<file path="config.mk">
export PLATFORM = asap7
export DESIGN_NAME = dds_parallel_serializer
export DESIGN_NICKNAME = d
export VERILOG_FILES = /design/src/rtl/dds_parallel_pkg.sv /design/src/rtl/dds_beat_fifo.sv /design/src/rtl/dds_parallel_serializer.sv
export SDC_FILE = /design/constraint.sdc
export NUM_CORES = 1
export LEC_CHECK = 0
export ABC_AREA = 1
export BUFFER_PORTS_ARGS = -buffer_cell BUFx3_ASAP7_75t_R
export CORE_MARGIN = 3
export CORE_UTILIZATION = 36
export CORNER = BC
export CTS_CLUSTER_SIZE = 25
export DETAILED_ROUTE_END_ITERATION = 7
export SLEW_MARGIN = 10
export SYNTH_ARGS = -nofsm -noshare
export SYNTH_HDL_FRONTEND = slang
export SYNTH_SLANG_ARGS = --single-unit
</file>
<file path="constraint.sdc">
# times in ps, capacitances in fF
create_clock -name clk -period 230 [get_ports clk]
set_clock_uncertainty 5 [all_clocks]
set_input_delay 11.5 -clock clk [delete_from_list [all_inputs] [get_ports clk]]
set_output_delay 11.5 -clock clk [all_outputs]
set_load 10 [all_outputs]
</file>
<file path="src/rtl/dds_parallel_pkg.sv">
// dds_parallel_pkg: shared DDS stream constants, serializer state encoding and lane-index width helper
package dds_parallel_pkg;
  localparam int DDS_CHANNEL = 8;
  localparam int DATA_WIDTH = 16;
  localparam logic [0:0] IDLE = 1'b0;
  localparam logic [0:0] RUN = 1'b1;
  function automatic int lane_w(input int n);
    return (n > 1) ? $clog2(n) : 1;
  endfunction
endpackage

</file>
<file path="src/rtl/dds_beat_fifo.sv">
// dds_beat_fifo: 2-entry beat buffer exposing the head entry and the entry behind it
module dds_beat_fifo #(
  parameter int W = 128
) (
  input  logic         clk,
  input  logic         rst_n,
  input  logic         push,
  input  logic         pop,
  input  logic [W-1:0] din,
  output logic [W-1:0] head,
  output logic [W-1:0] second,
  output logic [1:0]   count
);
  logic [W-1:0] mem [2];
  logic rd, wr;
  assign head = mem[rd];
  assign second = mem[~rd];
  always_ff @(posedge clk)
    if (push) mem[wr] <= din;
  always_ff @(posedge clk or negedge rst_n)
    if (!rst_n) begin
      rd <= 1'b0;
      wr <= 1'b0;
      count <= 2'd0;
    end else begin
      wr <= wr ^ push;
      rd <= rd ^ pop;
      count <= count + 2'(push) - 2'(pop);
    end
endmodule

</file>
<file path="src/rtl/dds_parallel_serializer.sv">
// dds_parallel_serializer: AXIS parallel-beat to one-sample-per-clock serializer with sticky underflow.
// Define OFFSET_BINARY_EN to invert each output sample MSB (two's complement to offset binary).
module dds_parallel_serializer
  import dds_parallel_pkg::*;
#(
  parameter int dds_channel = DDS_CHANNEL,
  parameter int data_width = DATA_WIDTH,
  localparam int CW = lane_w(dds_channel)
) (
  input  logic                              clk,
  input  logic                              rst_n,
  input  logic [data_width*dds_channel-1:0] s_axis_tdata,
  input  logic                              s_axis_tvalid,
  output logic                              s_axis_tready,
  output logic [data_width-1:0]             m_axis_tdata,
  output logic                              m_axis_tvalid,
  input  logic                              m_axis_tready,
  output logic [CW-1:0]                     m_axis_tuser,
  output logic                              m_axis_tlast,
  output logic                              underflow,
  input  logic                              underflow_clr
);
  localparam int BW = data_width * dds_channel;
  localparam logic [CW-1:0] LAST = CW'(dds_channel - 1);
  logic init_done, started, push, hs, pop, load;
  logic [0:0] state;
  logic [1:0] count;
  logic [BW-1:0] head, second, src;
  logic [CW-1:0] lane_nxt;
  logic [data_width-1:0] sample;
  dds_beat_fifo #(.W(BW)) u_fifo (
    .clk(clk), .rst_n(rst_n), .push(push), .pop(pop),
    .din(s_axis_tdata), .head(head), .second(second), .count(count)
  );
  assign s_axis_tready = init_done && count != 2'd2;
  assign push = s_axis_tvalid && s_axis_tready;
  assign hs = m_axis_tvalid && m_axis_tready;
  assign pop = hs && m_axis_tlast;
  // On the last-lane pop the next beat is either the buffered one or the beat arriving this very cycle
  always_comb begin
    src = (pop && count == 2'd1) ? s_axis_tdata : pop ? second : head;
    load = hs ? (!m_axis_tlast || count == 2'd2 || push) : (!m_axis_tvalid && count != 2'd0);
    lane_nxt = (hs && !m_axis_tlast) ? m_axis_tuser + CW'(1) : '0;
    sample = src[int'(lane_nxt)*data_width +: data_width];
`ifdef OFFSET_BINARY_EN
    sample[data_width-1] = ~sample[data_width-1];
`endif
  end
  always_ff @(posedge clk or negedge rst_n)
    if (!rst_n) begin
      init_done <= 1'b0;
      started <= 1'b0;
      state <= IDLE;
      underflow <= 1'b0;
      m_axis_tvalid <= 1'b0;
      m_axis_tdata <= '0;
      m_axis_tuser <= '0;
      m_axis_tlast <= 1'b0;
    end else begin
      init_done <= 1'b1;
      started <= started | hs;
      state <= (state == IDLE && push) ? RUN : (pop && count == 2'd1 && !push) ? IDLE : state;
      underflow <= (started && state == IDLE && m_axis_tready) || (underflow && !underflow_clr);
      if (load) begin
        m_axis_tvalid <= 1'b1;
        m_axis_tdata <= sample;
        m_axis_tuser <= lane_nxt;
        m_axis_tlast <= lane_nxt == LAST;
      end else if (hs) m_axis_tvalid <= 1'b0;
    end
endmodule

</file>
* Yosys cells after proc, flatten, opt, wreduce, memory -nomap -nowiden
Memories as Yosys holds them, arrays and structs flattened. Cells that the tools add are included.
Word-level totals: output and inout bits 23, bits of input ports 133, bits in writable memories 256, logic and storage cells 57, memories 1, flip-flop bits (word level) 29
Memory list:
- u_fifo.mem | words 2, width 128, rd ports 2, clocked after Yosys merged registers in 0, write ports 1, line dds_beat_fifo.sv:14 | logic [W-1:0] mem [2];
Operators by class: add/subtract/negate cells 3, bitwise logic cells 5, shift operators 1, equal/unequal tests 4, multiplexer cells 10, reduce and logical (&&, ||, !) cells 22
Operator list (count):
- 128-bit 2-to-1 mux | 2
- 128-bit by 8-bit indexed part select with 16-bit output | 1
- 1-bit logical AND | 12
- 1-bit 2-to-1 mux | 7
- 2-bit nonzero test | 3
- 1-bit zero test | 4
- 3-bit by 1-bit adder with 3-bit output (second input constant) | 1
- 3-bit == test (second input constant) | 1
- 1-bit logical OR | 3
- 3-bit 2-to-1 mux | 1
- 2-bit by 1-bit adder with 2-bit output | 1
- 2-bit by 1-bit == test with 1-bit output (second input constant) | 1
- 2-bit == test (second input constant) | 1
- 2-bit inequality test (second input constant) | 1
- 1-bit NOT | 2
- 2-bit by 1-bit subtractor with 2-bit output | 1
- 1-bit XOR | 2
- 1-bit bitwise OR | 1

* Depth between registers and ports, before layout
word-level depth 7, depth in mapped cells 11, mapped depth without buffers 9

* By module
From an unflattened synthesis, not the netlist that was laid out.
Second synthesis, totals: cells, all modules 2288, area total of the unflattened synthesis 262.046 um2
Modules (own cells, without submodules):
- dds_beat_fifo | sequential area each 76.166 um2, area an instance 186.099 um2, instances 1, cells each 1540
- dds_parallel_serializer | sequential area each 9.477 um2, area an instance 75.947 um2, instances 1, cells each 748

* Worst setup path before layout
No wires, ideal clock.
path kind reg-to-reg, start register m_axis_tlast, end register m_axis_tdata[4], clock period less this slack 244.7 ps, arrival 224.3 ps, required time 209.6 ps, slack -14.7 ps, buffers on the path 1, cell stages (with the launch flop) 10, setup time 15.4 ps, cell sequence DFFASRHQNx1 INVx3 NAND3x2 XOR2x2 INVx3 BUFx3 OAI21x1 OAI21x1 OAI21x1 NAND3x1
Between the ends: word-level cells in the longest chain between the ends 4, elaborated cells on any way between the ends 11, those cells by class shift (1); mux (4); reduce/logical (6)
Ends and longest elaborated chain:
- start: declaration | line dds_parallel_serializer.sv:19 | output logic m_axis_tlast,
- start signal: assignment | line dds_parallel_serializer.sv:58 | m_axis_tlast <= 1'b0;
- start signal: assignment | line dds_parallel_serializer.sv:68 | m_axis_tlast <= lane_nxt == LAST;
- 1-bit logical AND / 1-bit zero test (equally long branches) | line dds_parallel_serializer.sv:38, dds_parallel_serializer.sv:42, dds_parallel_serializer.sv:43
- 128-bit 2-to-1 mux, or another cell as far along (2 in a row) | line dds_parallel_serializer.sv:41 | src = (pop && count == 2'd1) ? s_axis_tdata : pop ? second : head;
- 128-bit by 8-bit indexed part select with 16-bit output / 1-bit 2-to-1 mux (equally long branches) | line dds_parallel_serializer.sv:44, dds_parallel_serializer.sv:42
- end signal: assignment | line dds_parallel_serializer.sv:66 | m_axis_tdata <= sample;
- end: declaration | line dds_parallel_serializer.sv:15 | output logic [data_width-1:0] m_axis_tdata,
Parallel ways exist; a longest one is shown, timed or not. A chain may end at the register's enable or synchronous reset.

* Worst setup path after layout
start register m_axis_tlast, end register m_axis_tdata[2]
The elaborated chain is that of the path after synthesis.

==> impl_results.md <==
- Die Wd: 31.9 um
- Routed WL per cell: 2.22 um
- Measured slew at the worst slew-check pin: roughly 110 ps
- Most used flip-flop cell after synthesis: DFFHQNx1
- XOR/XNOR Fraction of Synth Area: less than 1%
- Placed cell count: 2,360
- Initial Util: 36.5%
- Tot GR Track Use: 7.69%
- Gate power share: around 57%
- Register area share after synthesis: 35.4%
- Netlist cell types: 28
- Clock sink total: 285
- Vias in the first global route: 18,100
- Port Buffers: approximately 160
- Static leakage: between 200 and 250 nW
- Worst slew margin: 64.7%
- Top cells by area, synth: DFFHQNx1 (31%), NOR2x1 (18%), OAI21x1 (16%)
- Fraction of layout cells with a size suffix above 1: 41.7%
- CTS Buf Count: 17
- Fmax: around 4000 MHz
- Crit path time final: about 240 ps
- Core ar.: ~660 um2
- Post-synthesis adder-cell area fraction: 0%
- Most frequent cell after synthesis: NOR2x1
- Clock power frac: 11.4%
- Int Power: about 8.4 mW
- #FFs+latches synth: 285
- WL final: 7.00 mm
- Non-filler cells, final: 3,149
- Grt total ovfl: 0
- First-pass iteration count of the detailed router: 4
- PnR worst setup slack: -12.9 ps
- Final net count: 3,033
- I/O pins: 156
- CP endpoint kind: flip-flop
- CTS tree: done
- Die H: 31.9 um
- Cells after synthesis: 1,965
- Crit share post-route: 106%
- First-pass GRT wire length: 10.1 mm
- Area leader, netlist: DFFHQNx1
- RSZ-0062 raised after global routing: true
- DIE AREA: between 0.001 and 0.0015 mm2
- Status: finished, violations left
- Worst-Skew Late Latency: 71 ps
- Clk buf depth: 3
- Crit-path max FO: 13
- Largest family of logic cells by synthesized area: compound AO/OA/AOI/OAI gates
- H-tree levels: 1
- Antenna viol nets, final: 0
- WP data required: between 200 and 300 ps
- Vias after detailed routing: 20,300
- Post-synth top area share: 30.8%
- Design area: 335 um2
- Pwr per Cell Area: 42,900 mW/mm2
- Area share of and/or/nand/nor cells after synthesis: 26.0%
- Clock transition at the registers of the reported paths: 14 ps
- Root buf cell: BUFx8
- Warnings, synthesis: 1
- CP Data Arrival Time: 289 ps
- Psw: 6.00 mW
- Compound-gate portion of the synthesized area: 31.2%
- Ys async rst share: 10.2%
- Routability cong.: 0.572
- Post-DP HPWL: 5.04 mm
- Failing checks: negative setup slack
- CP Launch Type: flip-flop
- Drt first-iter violations: 272
- Placed Area: 268 um2
- Number of remaining DRC errors: 0
- Via-to-Cell Ratio: 6.45
- Syn_area_per_cell: 0.123 um2
- Switch share: 41.7%
- Peak VDD IR: 12.7 mV
- Hold_ws: ~1.5 ps
- Setup violators final: 16
- Post-Syn Area: 242 um2
- Max-cap violations: 0
- Hold Crit Class: input pin to flip-flop
- Synth-to-layout area growth: 38.5%
- Antenna fix cells: 0
- Sequential Power Share: 31.6%
- Critical Setup Path Class: flip-flop to flip-flop
- Max-slew violations: 0
- Fin. Hold Viols: 0
- Top post-synthesis cells by count: NOR2x1 (491), OAI21x1 (323), AO21x1 (260), DFFHQNx1 (256), BUFx2 (124)
- Row Count: 95
- Largest net degree at the start of global routing: between 40 and 50
-- metrics by stage --
stage	total power [mW]	worst slack, ps	TNS [ps]	util [%]
6_report	14.4	-12.9	-127	50.5
3_3_place_gp	11.8	-9.03	-59.2	40.4
5_1_grt	14.9	-15.7	-207	50.5
4_1_cts	14.1	-7.41	-50.9	47.4
2_1_floorplan	10.7	-1.07	-2.14	-
3_5_place_dp	11.9	-9.29	-59.6	40.4
-- routing by layer --
metal	track usage, %	vias to the layer above	part of all wire (%)	wire length (um)
M1	-	8244	-	-
M2	16.5	11100	37	2580
M3	15.8	845	51	3560
M4	2.73	127	8.5	592
M5	2.21	0	3.7	262
M6	0	0	0	0
M7	0	-	0	0
-- cells in the final DEF, fill, tap and decap left out, types with 9 or more instances in the layout --
master / count
BUFx2: 729
NOR2x1: 487
OAI21x1: 323
AO21x1: 260
DFFHQNx1: 256
BUFx3: 225
AOI21x1: 99
INVx1: 93
NAND2x1: 87
BUFx6f: 53
OR2x2: 48
AND2x2: 36
OA21x2: 33
TIEHIx1: 30
DFFASRHQNx1: 29
BUFx12f: 19
NAND3x1: 16
BUFx16f: 16
AND3x1: 15
BUFx4f: 9
-- flip-flops by register name, summed over array words and instances, names as in the netlist --
signal	count
underflow	1
m_axis_tdata	16
u_fifo.wr	1
started	1
m_axis_tvalid	1
u_fifo.rd	1
state	1
m_axis_tlast	1
m_axis_tuser	3
init_done	1
u_fifo.mem	256
u_fifo.count	2
-- final timing paths --
check | slack, ps | cells after the start | startpoint | endpoint
hold / removal | 2 | 6 | s_axis_tdata[27] | u_fifo.mem[1][27]$_DFFE_PP_
min in group asynchronous | 4 | 6 | rst_n | started$_DFF_PN0_
max in group asynchronous | 181 | 6 | rst_n | m_axis_tdata[8]$_DFFE_PN0P_
setup / recovery | -13 | 11 | m_axis_tlast$_DFFE_PN0P_ | m_axis_tdata[2]$_DFFE_PN0P_
setup reg to reg | -13 | 11 | m_axis_tlast$_DFFE_PN0P_ | m_axis_tdata[2]$_DFFE_PN0P_
hold reg to reg | 33 | 1 | started$_DFF_PN0_ | started$_DFF_PN0_
-- what timing repair did --
| action | CTS | global route |
|---|---|---|
| cloned | 3 | 4 |
| gates resized for setup | 30 | 16 |
| hold buffers | 483 | 245 |
| setup endpoints to repair | 15 | 18 |
| hold endpoints to repair | 308 | 136 |
| pin swaps | 26 | 4 |
| setup buffers | 10 | 14 |
-- area by class of cell --
class                           count  area [um2]
Multi-Input combinational cell   1425         140
Clock buffer                       27        7.45
Timing Repair Buffer             1038        88.5
Inverter                          102        4.80
Clock inverter                      3       0.292
Sequential cell                   285        85.6
Fill cell                        3382         328
Tap cell                          238        6.94
Tie cell                           30        1.31
Timing Repair inverter              1       0.102
-- power groups by stage --
stage / logic [mW] / registers [mW] / clock network, mW
after floorplan: 6.15 / 4.50 / 0
after detailed placement: 7.26 / 4.60 / 0
after global routing: 8.56 / 4.60 / 1.70
after CTS: 7.92 / 4.55 / 1.65
final: 8.21 / 4.54 / 1.64
after global placement: 7.21 / 4.59 / 0
-- critical path, cell delays in order (launching register included) --
cell	delay, ps
DFFASRHQNx1	44
BUFx3	17
INVx3	7
NAND3x2	14
BUFx3	17
XOR2x2	32
BUFx12f	19
BUFx3	17
OAI21x1	9
NOR2x1	10
OAI21x1	12
NAND3x1	11
-- cells by family (layout without fill, tap and decap cells) --
kind of cell	Yosys count	count (layout)
AOI/OAI and AO/OA	717	717
and+or+nand+nor	701	701
DFF	285	285
buffers and inverters	254	1171
xor gates and xnor gates	7	7
other	1	30
(Power assumes the default switching activity.)
